This design was run with a modified .lib file in place of the original IHP SG13G2 PDK's. Gate delays, capacitances and power were changed (see the excerpt below), so these are not the results of the original IHP SG13G2. The PDK's .lef, .gds and wire RC files are unchanged.

<file path="config.mk">
export PLATFORM = ihp-sg13g2
export DESIGN_NAME = muldiv_sequencer_flat
export DESIGN_NICKNAME = d
export VERILOG_FILES = /design/src/rtl/muldiv_pkg.sv /design/src/rtl/muldiv_if.sv /design/src/rtl/muldiv_iter_step.sv /design/src/rtl/muldiv_sequencer.sv /design/src/flat_wrapper.sv
export SDC_FILE = /design/constraint.sdc
export NUM_CORES = 1
export LEC_CHECK = 0
export BUFFER_PORTS_ARGS = -buffer_cell sg13g2_buf_2
export CORE_ASPECT_RATIO = 1.75
export CORE_UTILIZATION = 58
export CTS_BUF_LIST = sg13g2_buf_8
export DETAILED_ROUTE_END_ITERATION = 12
export HOLD_SLACK_MARGIN = 0.02
export LIB_FILES = /design/modified/sg13g2_stdcell_typ_1p20V_25C.lib
export PLACE_DENSITY_LB_ADDON = 0.15
export SYNTH_ARGS = -nofsm -noshare
export SYNTH_HDL_FRONTEND = slang
export SYNTH_SLANG_ARGS = --single-unit
</file>
<file path="constraint.sdc">
create_clock -name clk_i -period 2.1 [get_ports clk_i]
set_input_delay 0.315 -clock clk_i [delete_from_list [all_inputs] [get_ports clk_i]]
set_output_delay 0.315 -clock clk_i [all_outputs]
set_load 0.01 [all_outputs]
</file>
<file path="src/rtl/muldiv_pkg.sv">
// muldiv_pkg: shared constants and types for the iterative RV32M
// multiply/divide sequencer.
//   XLEN / CNT_W    : datapath width and iteration counter width
//   state_e         : sequencer states IDLE -> CALC -> FIX -> DONE
//   OP_*            : funct3 encodings of the M-extension operations
//   FUNCT7_MULDIV   : funct7 that identifies an M-extension instruction
package muldiv_pkg;

   localparam int XLEN  = 32;
   localparam int CNT_W = 5;

   typedef enum logic [1:0] {
      IDLE = 2'd0,
      CALC = 2'd1,
      FIX  = 2'd2,
      DONE = 2'd3
   } state_e;

   localparam logic [2:0] OP_MUL    = 3'b000;
   localparam logic [2:0] OP_MULH   = 3'b001;
   localparam logic [2:0] OP_MULHSU = 3'b010;
   localparam logic [2:0] OP_MULHU  = 3'b011;
   localparam logic [2:0] OP_DIV    = 3'b100;
   localparam logic [2:0] OP_DIVU   = 3'b101;
   localparam logic [2:0] OP_REM    = 3'b110;
   localparam logic [2:0] OP_REMU   = 3'b111;

   localparam logic [6:0] FUNCT7_MULDIV = 7'b0000001;

endpackage

</file>
<file path="src/rtl/muldiv_if.sv">
// muldiv_if: request/response bundle between the execute stage and the
// multiply/divide sequencer.
//   start_i, funct3_i, rs1_data_i, rs2_data_i : request (CPU -> sequencer)
//   busy_o, done_o, result_o                  : status/result (sequencer -> CPU)
// master = CPU side, slave = sequencer side.
interface muldiv_if;
   import muldiv_pkg::*;

   logic            start_i;
   logic [2:0]      funct3_i;
   logic [XLEN-1:0] rs1_data_i;
   logic [XLEN-1:0] rs2_data_i;
   logic            busy_o;
   logic            done_o;
   logic [XLEN-1:0] result_o;

   modport master (
      output start_i, funct3_i, rs1_data_i, rs2_data_i,
      input  busy_o, done_o, result_o
   );

   modport slave (
      input  start_i, funct3_i, rs1_data_i, rs2_data_i,
      output busy_o, done_o, result_o
   );

endinterface

</file>
<file path="src/rtl/muldiv_iter_step.sv">
// muldiv_iter_step: one combinational iteration of the multiply/divide loop.
//   div_mode_i : 0 = shift-add multiply step, 1 = restoring divide step
//   acc_i      : 64-bit accumulator
//                  multiply: {partial product high, multiplier / product low}
//                  divide  : {partial remainder, dividend / quotient}
//   opd_i      : multiplicand (multiply) or divisor (divide)
//   acc_o      : accumulator after this iteration
module muldiv_iter_step
   import muldiv_pkg::*;
(
   input  logic              div_mode_i,
   input  logic [2*XLEN-1:0] acc_i,
   input  logic [XLEN-1:0]   opd_i,
   output logic [2*XLEN-1:0] acc_o
);

   logic [XLEN:0]   sum;
   logic [XLEN:0]   rem_sh;
   logic [XLEN-1:0] diff;

   always_comb begin
      // Multiply: add multiplicand when the current multiplier LSB is set,
      // keep the carry as bit 32 and shift the whole register right.
      sum    = {1'b0, acc_i[2*XLEN-1:XLEN]} + (acc_i[0] ? {1'b0, opd_i} : '0);
      // Divide: shift the next dividend bit into the remainder. The shifted
      // remainder needs 33 bits; once the divisor fits, the difference
      // always fits back into 32.
      rem_sh = {acc_i[2*XLEN-1:XLEN], acc_i[XLEN-1]};
      diff   = rem_sh[XLEN-1:0] - opd_i;
      if (div_mode_i) begin
         if (rem_sh >= {1'b0, opd_i})
            acc_o = {diff, acc_i[XLEN-2:0], 1'b1};
         else
            acc_o = {rem_sh[XLEN-1:0], acc_i[XLEN-2:0], 1'b0};
      end else begin
         acc_o = {sum, acc_i[XLEN-1:1]};
      end
   end

endmodule

</file>
<file path="src/rtl/muldiv_sequencer.sv">
// muldiv_sequencer: iterative RV32M multiply/divide controller.
//   clk_i, rst_i : clock, synchronous active-high reset
//   bus (slave)  : start_i/funct3_i/rs1_data_i/rs2_data_i request,
//                  busy_o (CALC/FIX), done_o (1-cycle pulse), result_o
// Operands are converted to magnitudes on start; the unsigned 32-step loop
// runs in CALC and the sign is restored in FIX.
// Build option MULDIV_EARLY_OUT_EN: zero operands (including divide by
// zero) finish straight from IDLE to DONE with an identical result.
module muldiv_sequencer
   import muldiv_pkg::*;
(
   input  logic   clk_i,
   input  logic   rst_i,
   muldiv_if.slave bus
);

   state_e            state_q, state_d;
   logic [CNT_W-1:0]  cnt_q, cnt_d;
   logic [2*XLEN-1:0] acc_q, acc_d;
   logic [XLEN-1:0]   opd_q, opd_d;
   logic [2:0]        f3_q, f3_d;
   logic              neg_q, neg_d;
   logic              busy_q, busy_d;
   logic              done_q, done_d;
   logic [XLEN-1:0]   result_q, result_d;

   logic [2*XLEN-1:0] acc_step;
   logic              a_neg, b_neg;
   logic [XLEN-1:0]   a_abs, b_abs;
   logic [2*XLEN-1:0] prod;
   logic [XLEN-1:0]   quo, rem;

   muldiv_iter_step u_step (
      .div_mode_i (f3_q[2]),
      .acc_i      (acc_q),
      .opd_i      (opd_q),
      .acc_o      (acc_step)
   );

`ifdef MULDIV_EARLY_OUT_EN
   function automatic logic [XLEN-1:0] early_result(
      input logic [2:0] f3, input logic [XLEN-1:0] a, input logic [XLEN-1:0] b);
      if (!f3[2])       return '0;                      // any product with a 0
      else if (b == '0) return f3[1] ? a : '1;          // REM* = a, DIV* = all ones
      else              return '0;                      // 0 / b, 0 % b
   endfunction
`endif

   always_comb begin
      // Operand sign handling: A signed for MULH/MULHSU/DIV/REM,
      // B signed for MULH/DIV/REM.
      a_neg = bus.rs1_data_i[XLEN-1] &&
              (bus.funct3_i == OP_MULH || bus.funct3_i == OP_MULHSU ||
               bus.funct3_i == OP_DIV  || bus.funct3_i == OP_REM);
      b_neg = bus.rs2_data_i[XLEN-1] &&
              (bus.funct3_i == OP_MULH || bus.funct3_i == OP_DIV ||
               bus.funct3_i == OP_REM);
      a_abs = a_neg ? -bus.rs1_data_i : bus.rs1_data_i;
      b_abs = b_neg ? -bus.rs2_data_i : bus.rs2_data_i;

      prod  = neg_q ? -acc_q : acc_q;
      quo   = neg_q ? -acc_q[XLEN-1:0] : acc_q[XLEN-1:0];
      rem   = neg_q ? -acc_q[2*XLEN-1:XLEN] : acc_q[2*XLEN-1:XLEN];

      state_d  = state_q;
      cnt_d    = cnt_q;
      acc_d    = acc_q;
      opd_d    = opd_q;
      f3_d     = f3_q;
      neg_d    = neg_q;
      result_d = result_q;

      case (state_q)
         IDLE: begin
            if (bus.start_i) begin
               f3_d  = bus.funct3_i;
               cnt_d = '0;
               // Divide by zero keeps a positive quotient (all ones);
               // remainder always follows the dividend.
               case (bus.funct3_i)
                  OP_DIV:          neg_d = (a_neg ^ b_neg) && (bus.rs2_data_i != '0);
                  OP_REM, OP_REMU: neg_d = a_neg;
                  default:         neg_d = a_neg ^ b_neg;
               endcase
               if (bus.funct3_i[2]) begin
                  acc_d = {{XLEN{1'b0}}, a_abs};
                  opd_d = b_abs;
               end else begin
                  acc_d = {{XLEN{1'b0}}, b_abs};
                  opd_d = a_abs;
               end
`ifdef MULDIV_EARLY_OUT_EN
               if (bus.rs1_data_i == '0 || bus.rs2_data_i == '0) begin
                  result_d = early_result(bus.funct3_i, bus.rs1_data_i, bus.rs2_data_i);
                  state_d  = DONE;
               end else begin
                  state_d = CALC;
               end
`else
               state_d = CALC;
`endif
            end
         end
         CALC: begin
            acc_d = acc_step;
            cnt_d = cnt_q + 1'b1;
            if (cnt_q == CNT_W'(XLEN-1))
               state_d = FIX;
         end
         FIX: begin
            case (f3_q)
               OP_MUL:                       result_d = prod[XLEN-1:0];
               OP_MULH, OP_MULHSU, OP_MULHU: result_d = prod[2*XLEN-1:XLEN];
               OP_DIV, OP_DIVU:              result_d = quo;
               default:                      result_d = rem;
            endcase
            state_d = DONE;
         end
         default: state_d = IDLE;   // DONE: start_i is ignored here
      endcase

      busy_d = (state_d == CALC) || (state_d == FIX);
      done_d = (state_d == DONE);
   end

   always_ff @(posedge clk_i) begin
      if (rst_i) begin
         state_q  <= IDLE;
         cnt_q    <= '0;
         acc_q    <= '0;
         opd_q    <= '0;
         f3_q     <= '0;
         neg_q    <= 1'b0;
         busy_q   <= 1'b0;
         done_q   <= 1'b0;
         result_q <= '0;
      end else begin
         state_q  <= state_d;
         cnt_q    <= cnt_d;
         acc_q    <= acc_d;
         opd_q    <= opd_d;
         f3_q     <= f3_d;
         neg_q    <= neg_d;
         busy_q   <= busy_d;
         done_q   <= done_d;
         result_q <= result_d;
      end
   end

   assign bus.busy_o   = busy_q;
   assign bus.done_o   = done_q;
   assign bus.result_o = result_q;

endmodule

</file>
<file path="src/flat_wrapper.sv">
// flat-port wrapper written by rule: the top's interface ports become plain ports
module muldiv_sequencer_flat import muldiv_pkg::*;
  (clk_i, rst_i, bus_start_i, bus_funct3_i, bus_rs1_data_i, bus_rs2_data_i, bus_busy_o, bus_done_o, bus_result_o);
  muldiv_if bus_i ();
  input  logic clk_i;
  input  logic rst_i;
  input wire logic [$bits(bus_i.start_i)-1:0] bus_start_i;
  input wire logic [$bits(bus_i.funct3_i)-1:0] bus_funct3_i;
  input wire logic [$bits(bus_i.rs1_data_i)-1:0] bus_rs1_data_i;
  input wire logic [$bits(bus_i.rs2_data_i)-1:0] bus_rs2_data_i;
  output wire logic [$bits(bus_i.busy_o)-1:0] bus_busy_o;
  output wire logic [$bits(bus_i.done_o)-1:0] bus_done_o;
  output wire logic [$bits(bus_i.result_o)-1:0] bus_result_o;
  assign bus_i.start_i = bus_start_i;
  assign bus_i.funct3_i = bus_funct3_i;
  assign bus_i.rs1_data_i = bus_rs1_data_i;
  assign bus_i.rs2_data_i = bus_rs2_data_i;
  assign bus_busy_o = bus_i.busy_o;
  assign bus_done_o = bus_i.done_o;
  assign bus_result_o = bus_i.result_o;
  muldiv_sequencer u_core (.clk_i(clk_i), .rst_i(rst_i), .bus(bus_i));
endmodule
</file>
<file path="ihp-sg13g2_excerpts/config.mk">
# From ihp-sg13g2/config.mk (excerpt)
# A value set with ?= is a default, which the design's own settings replace.
export DONT_USE_CELLS += \
sg13g2_lgcp_1 \
sg13g2_sighold \
sg13g2_slgcp_1 \
sg13g2_dfrbp_2
export IO_PLACER_V ?= Metal2
export IO_PLACER_H ?= Metal3
export MIN_ROUTING_LAYER    ?= Metal2
export MAX_ROUTING_LAYER    ?= Metal5
</file>
<file path="ihp-sg13g2_excerpts/tech.lef">
# From ihp-sg13g2/lef/sg13g2_tech.lef (excerpt)
LAYER Metal1
  TYPE ROUTING ;
  DIRECTION HORIZONTAL ;
  PITCH 0.42 ;
  WIDTH 0.16 ;
END Metal1
LAYER Metal2
  TYPE ROUTING ;
  DIRECTION VERTICAL ;
  PITCH 0.48 ;
  WIDTH 0.20 ;
END Metal2
LAYER Metal3
  TYPE ROUTING ;
  DIRECTION HORIZONTAL ;
  PITCH 0.42 ;
  WIDTH 0.20 ;
END Metal3
LAYER Metal4
  TYPE ROUTING ;
  DIRECTION VERTICAL ;
  PITCH 0.48 ;
  WIDTH 0.20 ;
END Metal4
LAYER Metal5
  TYPE ROUTING ;
  DIRECTION HORIZONTAL ;
  PITCH 0.42 ;
  WIDTH 0.20 ;
END Metal5
# From ihp-sg13g2/lef/sg13g2_stdcell.lef (excerpt)
SITE CoreSite
  CLASS CORE ;
  SIZE 0.48 BY 3.78 ;
END CoreSite
</file>
<file path="ihp-sg13g2_excerpts/setRC.tcl">
# From ihp-sg13g2/setRC.tcl (excerpt)
# Resistance in kohm and capacitance in pF, per um of wire. Final timing uses extracted values instead.
set_layer_rc -layer Metal2 -resistance 2.53519E-03 -capacitance 1.69121E-04
set_layer_rc -layer Metal3 -resistance 1.54329E-03 -capacitance 1.82832E-04
set_layer_rc -layer Metal4 -resistance 6.31424E-04 -capacitance 1.66454E-04
set_layer_rc -layer Metal5 -resistance 6.84051E-04 -capacitance 8.57431E-05
set_wire_rc -signal -resistance 2.07259E-03 -capacitance 1.73072E-04
set_wire_rc -clock -resistance 2.48603E-03 -capacitance 1.44812E-04
</file>
<file path="ihp-sg13g2_excerpts/modified/cells.lib">
/* Modified .lib (not the original IHP SG13G2 values) */
/* Excerpt of the modified library that the flow read. Cells: for some kinds of gate, the type with
   the most instances after synthesis of run 1. It also covers part of the worst setup path after
   layout of run 1. Some of that path's arcs have their delay table, with only the index points near
   the path's slews and loads. Where several tables fit an arc's edges, the slowest sets its delay;
   tables that set no delay on this path are left out. Further tables are examples, with their first
   few index points only. Everything else is left out. */
/* /design/modified/sg13g2_stdcell_typ_1p20V_25C.lib (modified) */
library (sg13g2_stdcell_typ_1p20V_25C) {
  delay_model : table_lookup;
  capacitive_load_unit (1,pf);
  leakage_power_unit : "1pW";
  time_unit : "1ns";
  voltage_unit : "1V";
  input_threshold_pct_fall : 50;
  input_threshold_pct_rise : 50;
  nom_voltage : 1.2;
  output_threshold_pct_fall : 50;
  output_threshold_pct_rise : 50;
  slew_lower_threshold_pct_fall : 20;
  slew_lower_threshold_pct_rise : 20;
  slew_upper_threshold_pct_fall : 80;
  slew_upper_threshold_pct_rise : 80;
  power_lut_template (POWER_7x7ds1) {
    variable_1 : input_transition_time;
    variable_2 : total_output_net_capacitance;
  }
  lu_table_template (TIMING_DELAY_7x7ds1) {
    variable_1 : input_net_transition;
    variable_2 : total_output_net_capacitance;
  }
  power_lut_template (passive_POWER_7x1ds1) {
    variable_1 : input_transition_time;
  }
  cell (sg13g2_a21oi_1) {
    area : 9.072;
    cell_leakage_power : 124.78;
    pin (Y) {
      direction : "output";
      function : "!((A1*A2)+B1)";
    }
    pin (A1) {
      direction : "input";
      capacitance : 0.00295364;
    }
    pin (A2) {
      direction : "input";
      capacitance : 0.0029885;
    }
    pin (B1) {
      direction : "input";
      capacitance : 0.00282072;
    }
  }
  cell (sg13g2_a221oi_1) {
    area : 14.5152;
    pin (Y) {
      direction : "output";
      function : "!((A1*A2)+(B1*B2)+C1)";
      timing () {
        related_pin : "A1";
        timing_sense : negative_unate;
        timing_type : combinational;
        when : "(A2 * B1 * !B2 * !C1)";
        cell_rise (TIMING_DELAY_7x7ds1) {
          index_1 ("0.0186, 0.0966, 0.174");
          index_2 ("0.001, 0.0234, 0.039");
          values ( \
            "0.116401, 0.335012, 0.484964", \
            "0.147299, 0.368202, 0.518527", \
            "0.168744, 0.393221, 0.543865" \
          );
        }
      }
    }
    pin (A1) {
      direction : "input";
      capacitance : 0.00290722;
    }
    pin (A2) {
      direction : "input";
      capacitance : 0.00294242;
    }
    pin (B1) {
      direction : "input";
      capacitance : 0.00286604;
    }
    pin (B2) {
      direction : "input";
      capacitance : 0.00296018;
    }
    pin (C1) {
      direction : "input";
      capacitance : 0.00279878;
    }
  }
  cell (sg13g2_and2_1) {
    area : 9.072;
    cell_leakage_power : 200.911;
    pin (X) {
      direction : "output";
      function : "(A*B)";
    }
    pin (A) {
      direction : "input";
      capacitance : 0.0021866;
    }
    pin (B) {
      direction : "input";
      capacitance : 0.00218106;
    }
  }
  cell (sg13g2_and4_1) {
    area : 14.5152;
    pin (X) {
      direction : "output";
      function : "(A*B*C*D)";
      timing () {
        related_pin : "B";
        timing_sense : positive_unate;
        timing_type : combinational;
        cell_rise (TIMING_DELAY_7x7ds1) {
          index_1 ("0.0186, 0.0966, 0.174");
          index_2 ("0.001, 0.0234, 0.039");
          values ( \
            "0.130135, 0.215013, 0.260878", \
            "0.160187, 0.245356, 0.291703", \
            "0.184171, 0.27083, 0.317366" \
          );
        }
      }
    }
    pin (A) {
      direction : "input";
      capacitance : 0.002038;
    }
    pin (B) {
      direction : "input";
      capacitance : 0.00214638;
    }
    pin (C) {
      direction : "input";
      capacitance : 0.00214242;
    }
    pin (D) {
      direction : "input";
      capacitance : 0.00214927;
    }
  }
  cell (sg13g2_buf_1) {
    area : 7.2576;
    cell_leakage_power : 208.499;
    pin (X) {
      direction : "output";
      function : "A";
    }
    pin (A) {
      direction : "input";
      capacitance : 0.00199178;
    }
  }
  cell (sg13g2_buf_16) {
    area : 45.36;
    pin (X) {
      direction : "output";
      function : "A";
      timing () {
        related_pin : "A";
        timing_sense : positive_unate;
        timing_type : combinational;
        cell_fall (TIMING_DELAY_7x7ds1) {
          index_1 ("0.0186, 0.0966");
          index_2 ("0.001, 0.3744");
          values ( \
            "0.0542857, 0.111422", \
            "0.086135, 0.144384" \
          );
        }
      }
    }
    pin (A) {
      direction : "input";
      capacitance : 0.0150039;
    }
  }
  cell (sg13g2_dfrbpq_1) {
    area : 48.9888;
    cell_leakage_power : 663.671;
    pin (Q) {
      direction : "output";
      function : "IQ";
      timing () {
        related_pin : "CLK";
        timing_sense : non_unate;
        timing_type : rising_edge;
        cell_rise (TIMING_DELAY_7x7ds1) {
          index_1 ("0.0186, 0.0966");
          index_2 ("0.001, 0.0234");
          values ( \
            "0.126613, 0.17946", \
            "0.157045, 0.210359" \
          );
        }
      }
    }
    pin (CLK) {
      direction : "input";
      capacitance : 0.00232653;
      internal_power () {
        rise_power (passive_POWER_7x1ds1) {
          index_1 ("0.0186, 0.0966, 0.174");
          values ( \
            "0.00706995, 0.00682272, 0.00683962" \
          );
        }
      }
    }
    pin (D) {
      direction : "input";
      capacitance : 0.00119248;
    }
    pin (RESET_B) {
      direction : "input";
      capacitance : 0.00427279;
    }
    ff (IQ,IQN) {
      clear : "RESET_B'";
      clocked_on : "CLK";
      next_state : "D";
    }
  }
  cell (sg13g2_inv_1) {
    area : 5.4432;
    cell_leakage_power : 59.223;
    pin (Y) {
      direction : "output";
      function : "!(A)";
      timing () {
        related_pin : "A";
        timing_sense : negative_unate;
        timing_type : combinational;
        cell_rise (TIMING_DELAY_7x7ds1) {
          index_1 ("0.0186, 0.0966, 0.174");
          index_2 ("0.001, 0.0234, 0.039");
          values ( \
            "0.0176856, 0.0730113, 0.110198", \
            "0.0342567, 0.109546, 0.148214", \
            "0.042535, 0.138486, 0.181664" \
          );
        }
      }
    }
    pin (A) {
      direction : "input";
      capacitance : 0.00286745;
    }
  }
  cell (sg13g2_mux2_1) {
    area : 18.144;
    cell_leakage_power : 396.606;
    pin (X) {
      direction : "output";
      function : "(!S*A0)+(S*A1)";
      timing () {
        related_pin : "A1";
        timing_sense : positive_unate;
        timing_type : combinational;
        cell_fall (TIMING_DELAY_7x7ds1) {
          index_1 ("0.0186, 0.0966");
          index_2 ("0.001, 0.0234");
          values ( \
            "0.106693, 0.188945", \
            "0.141543, 0.224881" \
          );
        }
      }
    }
    pin (A0) {
      direction : "input";
      capacitance : 0.00211322;
    }
    pin (A1) {
      direction : "input";
      capacitance : 0.0021923;
    }
    pin (S) {
      direction : "input";
      capacitance : 0.00383824;
    }
  }
  cell (sg13g2_nand2_1) {
    area : 7.2576;
    cell_leakage_power : 119.431;
    pin (Y) {
      direction : "output";
      function : "!(A*B)";
    }
    pin (A) {
      direction : "input";
      capacitance : 0.00323224;
    }
    pin (B) {
      direction : "input";
      capacitance : 0.00333549;
    }
  }
  cell (sg13g2_nand3b_1) {
    area : 12.7008;
    pin (Y) {
      direction : "output";
      function : "!(!A_N*B*C)";
      timing () {
        related_pin : "B";
        timing_sense : negative_unate;
        timing_type : combinational;
        cell_fall (TIMING_DELAY_7x7ds1) {
          index_1 ("0.0186, 0.0966");
          index_2 ("0.001, 0.0234");
          values ( \
            "0.0331766, 0.113528", \
            "0.0478065, 0.133304" \
          );
        }
      }
    }
    pin (A_N) {
      direction : "input";
      capacitance : 0.00248927;
    }
    pin (B) {
      direction : "input";
      capacitance : 0.00332986;
    }
    pin (C) {
      direction : "input";
      capacitance : 0.00334862;
    }
  }
  cell (sg13g2_nor2_1) {
    area : 7.2576;
    cell_leakage_power : 78.7773;
    pin (Y) {
      direction : "output";
      function : "!(A+B)";
    }
    pin (A) {
      direction : "input";
      capacitance : 0.00231092;
    }
    pin (B) {
      direction : "input";
      capacitance : 0.00221849;
    }
  }
  cell (sg13g2_nor4_2) {
    area : 21.7728;
    pin (Y) {
      direction : "output";
      function : "!(A+B+C+D)";
      timing () {
        related_pin : "D";
        timing_sense : negative_unate;
        timing_type : combinational;
        cell_rise (TIMING_DELAY_7x7ds1) {
          index_1 ("0.0186, 0.0966");
          index_2 ("0.001, 0.0468, 0.078");
          values ( \
            "0.0585299, 0.319519, 0.493147", \
            "0.081345, 0.343599, 0.517899" \
          );
        }
      }
    }
    pin (A) {
      direction : "input";
      capacitance : 0.00437675;
    }
    pin (B) {
      direction : "input";
      capacitance : 0.00434504;
    }
    pin (C) {
      direction : "input";
      capacitance : 0.00431077;
    }
    pin (D) {
      direction : "input";
      capacitance : 0.00420582;
    }
  }
  cell (sg13g2_o21ai_1) {
    area : 9.072;
    cell_leakage_power : 252.014;
    pin (Y) {
      direction : "output";
      function : "!((A1+A2)*B1)";
      timing () {
        related_pin : "A2";
        timing_sense : negative_unate;
        timing_type : combinational;
        cell_fall (TIMING_DELAY_7x7ds1) {
          index_1 ("0.0186, 0.0966, 0.174");
          index_2 ("0.001, 0.0234");
          values ( \
            "0.0243799, 0.0828773", \
            "0.0387907, 0.104619", \
            "0.0466682, 0.122544" \
          );
        }
      }
      internal_power () {
        related_pin : "B1";
        rise_power (POWER_7x7ds1) {
          index_1 ("0.0186, 0.0966, 0.174");
          index_2 ("0.001, 0.0234");
          values ( \
            "0.00127734, 0.0016647", \
            "0.00116167, 0.00148667", \
            "0.0012735, 0.00137757" \
          );
        }
      }
    }
    pin (A1) {
      direction : "input";
      capacitance : 0.00262981;
    }
    pin (A2) {
      direction : "input";
      capacitance : 0.00260567;
    }
    pin (B1) {
      direction : "input";
      capacitance : 0.00250351;
    }
  }
  cell (sg13g2_or2_1) {
    area : 9.072;
    cell_leakage_power : 116.044;
    pin (X) {
      direction : "output";
      function : "(A+B)";
    }
    pin (A) {
      direction : "input";
      capacitance : 0.00182687;
    }
    pin (B) {
      direction : "input";
      capacitance : 0.00169987;
    }
  }
  cell (sg13g2_or4_1) {
    area : 14.5152;
    pin (X) {
      direction : "output";
      function : "(A+B+C+D)";
      timing () {
        related_pin : "A";
        timing_sense : positive_unate;
        timing_type : combinational;
        cell_fall (TIMING_DELAY_7x7ds1) {
          index_1 ("0.0186, 0.0966, 0.174");
          index_2 ("0.001, 0.0234, 0.039");
          values ( \
            "0.14906, 0.218634, 0.251484", \
            "0.170008, 0.239565, 0.27299", \
            "0.185119, 0.255177, 0.288321" \
          );
        }
      }
    }
    pin (A) {
      direction : "input";
      capacitance : 0.00191501;
    }
    pin (B) {
      direction : "input";
      capacitance : 0.00184789;
    }
    pin (C) {
      direction : "input";
      capacitance : 0.00182365;
    }
    pin (D) {
      direction : "input";
      capacitance : 0.00176289;
    }
  }
  cell (sg13g2_tiehi) {
    area : 7.2576;
    cell_leakage_power : 98.1317;
    pin (L_HI) {
      direction : "output";
      function : "1";
    }
  }
  cell (sg13g2_xnor2_1) {
    area : 14.5152;
    cell_leakage_power : 223.982;
    pin (Y) {
      direction : "output";
      function : "!(A^B)";
      timing () {
        related_pin : "A";
        timing_sense : non_unate;
        timing_type : combinational;
        cell_rise (TIMING_DELAY_7x7ds1) {
          index_1 ("0.0186, 0.0966, 0.174");
          index_2 ("0.001, 0.0234");
          values ( \
            "0.041885, 0.14354", \
            "0.0630921, 0.168309", \
            "0.0762663, 0.189703" \
          );
        }
      }
      internal_power () {
        related_pin : "B";
        rise_power (POWER_7x7ds1) {
          index_1 ("0.0186, 0.0966");
          index_2 ("0.001, 0.0234");
          values ( \
            "0.00397733, 0.0039608", \
            "0.00380874, 0.00388756" \
          );
        }
      }
    }
    pin (A) {
      direction : "input";
      capacitance : 0.00539692;
    }
    pin (B) {
      direction : "input";
      capacitance : 0.00488478;
    }
  }
}
</file>
Results with the modified .lib:
==> The excerpt's cells in the synthesized netlist of run 1 <==
{ "synth_cell_usage": {"columns": ["cell", "count", "area_um2"], "rows": [
  ["buf_1", 269, 1952.3],
  ["nor2_1", 254, 1843.4],
  ["o21ai_1", 252, 2286.1],
  ["nand2_1", 251, 1821.7],
  ["a21oi_1", 201, 1823.5],
  ["xnor2_1", 147, 2133.7],
  ["dfrbpq_1", 141, 6907.4],
  ["inv_1", 83, 451.8],
  ["mux2_1", 74, 1342.7],
  ["a221oi_1", 64, 929.0],
  ["or2_1", 36, 326.6],
  ["and2_1", 31, 281.2],
  ["nand3b_1", 20, 254.0],
  ["or4_1", 11, 159.7],
  ["and4_1", 9, 130.6],
  ["nor4_2", 6, 130.6],
  ["tiehi", 1, 7.3],
  ["types not in the excerpt (20)", 536, 5778.6],
  ["all cells", 2386, 28560.2]
]} }

==> Cell delays on the worst setup path of the routed design of run 1 <==
Loads are pin plus wire capacitance. Wire resistance can move a delay away from a plain table lookup.
{ "layout_launch": {"path_kind": "input port to flip-flop", "port_arrival_ns": 0.3150} }
{ "layout_path_arcs": {"columns": ["cell", "arc", "edge_in_out", "wire_delay_in_ns", "input_slew_ns", "fanout", "output_load_pF", "cell_delay_ns"], "rows": [
  ["buf_16", "A to X", "fall to fall", 0.0002, 0.0004, 2, 0.0075, 0.0478],
  ["or4_1", "A to X", "fall to fall", 0.0001, 0.0145, 2, 0.0111, 0.1792],
  ["nor4_2", "D to Y", "fall to rise", 0.0002, 0.0533, 2, 0.0073, 0.1048],
  ["and4_1", "B to X", "rise to rise", 0.0001, 0.1155, 2, 0.0117, 0.2068],
  ["and4_1", "B to X", "rise to rise", 0.0002, 0.0724, 2, 0.0140, 0.2000],
  ["and3_1", "B to X", "rise to rise", 0.0002, 0.0810, 2, 0.0063, 0.1444],
  ["and2_1", "A to X", "rise to rise", 0.0000, 0.0446, 2, 0.0092, 0.1045],
  ["nand3b_1", "B to Y", "rise to fall", 0.0000, 0.0507, 3, 0.0110, 0.0762],
  ["nor3_2", "C to Y", "fall to rise", 0.0000, 0.0706, 2, 0.0088, 0.0920],
  ["nor2b_2", "B_N to Y", "rise to rise", 0.0001, 0.0897, 2, 0.0125, 0.1383],
  ["o21ai_1", "A2 to Y", "rise to fall", 0.0002, 0.0640, 1, 0.0040, 0.0413],
  ["mux2_1", "A1 to X", "fall to fall", 0.0000, 0.0330, 1, 0.0063, 0.1325],
  ["a221oi_1", "A1 to Y", "fall to rise", 0.0001, 0.0474, 1, 0.0218, 0.3311]
]} }
{ "layout_path_end": {"arrival_ns": 2.1163, "required_ns": 2.1758, "path_slack_ns": 0.0595} }

Results with the modified .lib:
==> run metrics, run 1 <==
via count 18.31k; Final nets 2,770; pwr dens 196.5 mW/mm²; Routability Congestion ~0.6; CP arrival about 2.1 ns; latest clock arrival within the worst-skew pair 0.26 ns; n_taps 0; first-pass GRT wire length 116,000 µm; DR vias/cell 6.755; top_reg_cell synth dfrbpq_1; final instance area 0.03193 mm²; site row count 77; Final Cycle Share 97.17%; failing checks max-fanout violations; wire length per cell about 28 µm; die area 0.06662 mm²; required time of the critical path around 2.2 ns; top cells by count, synth buf_1, nor2_1, o21ai_1; share of cells above drive strength 1 under 10%; Initial Utilization a little under 60%; initial DRC count 1,897; status finished with violations; n_diodes 0; Slowest-stage cell, CP a221oi_1; top-count cell post-synth buf_1; Slew Viols, Final 0; DRC 0; nature of the critical path endpoint register; final std cells w/o fill about 2.7k; sequential share of the synthesized area roughly 24%; initial antenna violation count 0; relative slew slack about four fifths; Initial DRT Pass Iterations 5; Max-Cap Viols 0; synth top area cells dfrbpq_1, o21ai_1, xnor2_1; slew at the pin with the worst max-slew slack 0.4820 ns; total placed instance area approximately 0.03 mm²; Leakage 1889 nW; Hold-fix buffers, CTS 0; Num CTS Buffers 49; Mapped Area 0.02856 mm²; Area Growth Syn to Fin 11.78%; Post-DP HPWL 63,140 µm; Max FO, Critical Path 3; Critical Path Max Stage Delay 0.33 ns; crit-path cells buf_16 -> or4_1 -> nor4_2 -> and4_1 -> and4_1 -> and3_1 -> and2_1 -> nand3b_1 -> nor3_2 -> nor2b_2 -> o21ai_1 -> mux2_1 -> a221oi_1; global-route usage over all layers 15.19%; CTS tree built; unrepaired setup endpoints after global routing true; count of cell types in the netlist 37; Yosys reg bits 141; most used cell, CP and4_1; core area 0.04862 mm²; routed wire length ~77,000 µm; crit path kind input pin to register; Final min period about 2.0 ns; main combinational cell family by area after synthesis simple AND/OR/NAND/NOR gates; Top Ports 104; top-area cell type share of the netlist area roughly a quarter; achievable clock frequency 490.1 MHz; worst vdd ir between 0.005 and 0.006 V; post-synthesis mux area share 4.701%; Final setup violation count 0; clock sinks about 140; IO Port Bufs 103; Critical Path Start Type input pin; post-route ant nets 0; post-synthesis simple-gate area fraction ~28%; placed insts 2,614; XOR/XNOR share of the synthesized area 10.62%; Synth area leader dfrbpq_1; vias in the first global route 16.47k; CTS clk-pin slew, worst paths approximately 0.02 ns; Root Buffer buf_8; H-tree Lvls 5; Final Skew roughly 0.0067 ns; Ys Warns 1; max-fanout violation count 1; endpoints failing hold 0; Power Total 6.272 mW; chip width 202.8 µm; Max Buffers Root-to-Sink 3; mean post-synth cell area about 12 µm²; pin count of the biggest net entering global routing 17; die height 328.6 µm; Compound-Gate Fraction of Synth Area 21.55%; GR Overflow Total 0; Post-Syn Instances 2,386; worst min-delay path category register to register
path summary, 6_finish.rpt:
path	from	end	slack, ns	cells after the start
max reg2reg	u_core.opd_q[0]	u_core.acc_q[52]	0.07	17
min	u_core.bus.result_o[28]	u_core.bus.result_o[28]	0.23	2
min reg2reg	u_core.bus.result_o[28]	u_core.bus.result_o[28]	0.23	2
max	bus_rs1_data_i[0]	u_core.acc_q[31]	0.06	13
through the flow:
step,hold WS [ns],TNS [ns],util (%),setup slack [ns]
after global placement,0.2078,-0.3190,62.27,-0.2498
final,0.2258,0,65.67,0.05949
after floorplan,0.2096,-0.00002953,-,-0.00002953
after global routing,0.2169,-0.1652,65.67,-0.06778
after detailed placement,0.2164,-0.4207,62.27,-0.3007
after CTS,0.2081,0,64.86,0.001299
critical path: cells and delay by family:
family | cells | cell delay [ns]
AND/OR/NAND/NOR | 9 | 1.24
multiplexers | 1 | 0.13
buffers and inverters | 1 | 0.05
AO/OA/AOI/OAI | 2 | 0.37
metal layers:
metal   routed length, µm  vias up  global-route usage, %
Metal5                 92        -                      0
Metal1                  -     8683                      -
Metal4              10580       20                  2.902
Metal2              38570     8317                  42.46
Metal3              27740     1292                  18.64
logic make-up after synthesis:
group	after synthesis
AOI/OAI and AO/OA	612
xor gates and xnor gates	209
buffers and inverters	414
DFF	141
muxes	74
other	1
and+or+nand+nor	935
sequential cells by signal, summed over array words and instances, names as in the netlist:
| name | flops |
|---|---|
| u_core.bus.busy_o | 1 |
| u_core.acc_q | 64 |
| u_core.opd_q | 32 |
| u_core.cnt_q | 5 |
| u_core.f3_q | 3 |
| u_core.neg_q | 1 |
| u_core.state_q | 2 |
| u_core.bus.done_o | 1 |
| u_core.bus.result_o | 32 |
power by group:
group,switching [mW],internal [mW]
Clock,0.869,1.05
Sequential,0.136,2.45
Combinational,1.23,0.526
Total,2.24,4.03
layout by cell type (no fill, tap or decap), types with 11 or more instances in the layout:
| cell | count |
|---|---|
| nor2_1 | 254 |
| buf_8 | 53 |
| inv_1 | 96 |
| nand3_1 | 82 |
| xor2_1 | 62 |
| a21oi_1 | 198 |
| nand3b_1 | 20 |
| nor3_1 | 70 |
| or3_1 | 14 |
| nor2b_1 | 33 |
| or4_1 | 11 |
| a22oi_1 | 54 |
| and2_1 | 31 |
| xnor2_1 | 147 |
| or2_1 | 36 |
| a21o_1 | 35 |
| nor4_1 | 16 |
| mux2_1 | 74 |
| buf_1 | 314 |
| nand4_1 | 29 |
| nand2_1 | 250 |
| o21ai_1 | 252 |
| dfrbpq_1 | 137 |
| a221oi_1 | 64 |
| tiehi | 141 |
| buf_2 | 128 |
| nand2b_1 | 51 |
final cells by class:
cell class / instances / area (µm²)
clock inverter: 13 / 70.76
multi-input combinational: 1830 / 18630
tie: 141 / 1023
sequential: 141 / 6915
inverter: 83 / 451.8
fill: 2710 / 16690
clock buffer: 49 / 1156
timing repair buffer: 454 / 3681
repair_timing:
action | in CTS | in global routing
pin swaps | 3 | 33
endpoints found under the setup margin | 6 | 46
setup buffers | 2 | 33
gates resized for setup | 2 | 27
hold endpoints to repair | 0 | 0
No activity file was read; power rests on OpenSTA's default activity.
==> inputs of run 2 (changes only) <==
Settings changed: ABC_CLOCK_PERIOD_IN_PS set to 2100, BUFFER_PORTS_ARGS -buffer_cell sg13g2_buf_2 to -buffer_cell sg13g2_buf_1.
Results with the modified .lib:
==> run metrics, run 2 (synthesis gave the netlist of run 1 again) <==
status finished with violations; failing checks max-fanout violations; initial antenna violation count 0; Hold Crit Depth 2; post-route ant nets 0; via count around 18k; Buffers & Inverters on Critical Path 3; achievable clock frequency ~480 MHz; CTS tree built; worst min-delay path category register to register; n_diodes 0; Critical Path Start Type register; final instance area 0.03219 mm²; CTS clk-pin slew, worst paths 0.03 ns; Slew Viols, Final 0; n_taps 0; Initial DRT Pass Iterations 5; Final Skew 0.01101 ns; DRC 0; crit path kind register to register; Root Buffer buf_8; initial DRC count around 2k; Leakage 1854 nW; total placed instance area 0.03024 mm²; Critical Path Max Stage Delay approximately 0.21 ns; Slowest-stage cell, CP a221oi_1; relative slew slack 73.20%; Hold-fix buffers, CTS 0; Max FO, Critical Path 5; WHS 0.2124 ns; Top Ports 104; most frequent cells in the layout buf_1, nor2_1, o21ai_1; chip width between 200 and 250 µm; wire length per cell 28.02 µm; Routability Congestion 0.5408; unrepaired setup endpoints after global routing true; worst hold path endpoint u_core.bus.result_o[28]; clock sinks 141; Area Growth Syn to Fin 12.72%; largest reg by FF count u_core.acc_q; fin util 66.22%; DR vias/cell 6.718; die height ~330 µm; latest clock arrival within the worst-skew pair 0.26 ns; routed wire length 76,610 µm; reg2reg start u_core.opd_q[1]; worst hold start u_core.bus.result_o[28]; Max Buffers Root-to-Sink 3; CP arrival between 2 and 2.5 ns; Final Cycle Share 98.56%; most common cell after layout, fill and taps aside buf_1; H-tree Lvls 5; IO Port Bufs 103; Initial Utilization roughly 59%; R2R setup slack 0.03 ns; Num CTS Buffers 49; core area between 0.04 and 0.05 mm²; max-fanout violation count 1; required time of the critical path 2.27 ns; die area 0.06662 mm²; vias in the first global route 16.50k; worst vdd ir ~0.012 V; cell family with most CP delay compound AO/OA/AOI/OAI gates; share of cells above drive strength 1 6.145%; first-pass GRT wire length 115,800 µm; Power Total around 6.3 mW; Critical R2R Capture u_core.acc_q[62]; site row count between 70 and 80; slew at the pin with the worst max-slew slack between 0.6 and 0.7 ns; Final min period 2.070 ns; Max-Cap Viols 0; max FFs per register 64; cells on worst reg2reg path 16; nature of the critical path endpoint register; Post-DP HPWL 62,550 µm; Final nets 2,793; pwr dens 196.2 mW/mm²; GR Overflow Total 0; Final setup violation count 0; pin count of the biggest net entering global routing 17; crit-path cells buf_2 -> a22oi_1 -> o21ai_1 -> nor2b_2 -> a21o_1 -> a221oi_1 -> buf_2 -> o21ai_1 -> a22oi_1 -> buf_1 -> a21o_1 -> a221oi_1 -> nor3_2 -> or4_1 -> and4_1 -> nand3b_1; global-route usage over all layers between 15 and 20%; endpoints failing hold 0
## run 2: worst max path at each step
stage	from	to	slack, ns	cells past startpoint
2_1_floorplan	bus_rs1_data_i[0]	u_core.acc_q[31]	-0.00003	18
3_3_place_gp	u_core.opd_q[0]	u_core.acc_q[60]	-0.02	15
3_5_place_dp	bus_rs2_data_i[1]	u_core.acc_q[31]	-0.09	13
4_1_cts	u_core.acc_q[0]	u_core.bus.result_o[31]	0.006	15
5_1_grt	u_core.opd_q[0]	u_core.acc_q[46]	-0.08	17
6_report	u_core.opd_q[1]	u_core.acc_q[62]	0.03	16
## run 2: final cells by class
class,count,area [µm²]
Clock inverter,13,70.76
Clock buffer,49,1156
Tie cell,141,1023
Fill cell,2705,16420
Timing Repair Buffer,477,3828
Multi-Input combinational cell,1830,18740
Sequential cell,141,6924
Inverter,83,453.6
## run 2: power by group
group	switching [mW]	internal, mW
Sequential	0.138	2.45
Combinational	1.25	0.549
Clock	0.872	1.05
Total	2.26	4.05
## run 2: worst register-to-register path, delay by kind of cell, from the launching register on
kind                   cells  stage delay, ns
and+or+nand+nor            5            0.56
buffers and inverters      3            0.33
DFF                        1            0.14
AOI/OAI and AO/OA          8            0.95
## run 2: per-layer routing
layer   vias up  GRT usage (%)  routed length, µm
Metal5        -              0                143
Metal4       20          2.581              10100
Metal2     8405          42.13              38380
Metal3     1217          18.80              27990
Metal1     8725              -                  -
## run 2: stage by stage
stage / worst slack, ns / TNS [ns] / cells
CTS: 0.006394 / 0 / 2695
global placement: -0.01922 / -0.05428 / 2630
global route: -0.07755 / -1.211 / 2734
finish: 0.03015 / 0 / 2734
detailed placement: -0.08758 / -0.3122 / 2630
floorplan: -0.00002953 / -0.00002953 / 2526
## run 2: timing repair
item                       CTS  global route
resized for setup            4            80
setup buffers                3            39
setup endpoints to repair   12            58
pin swaps                    5            46
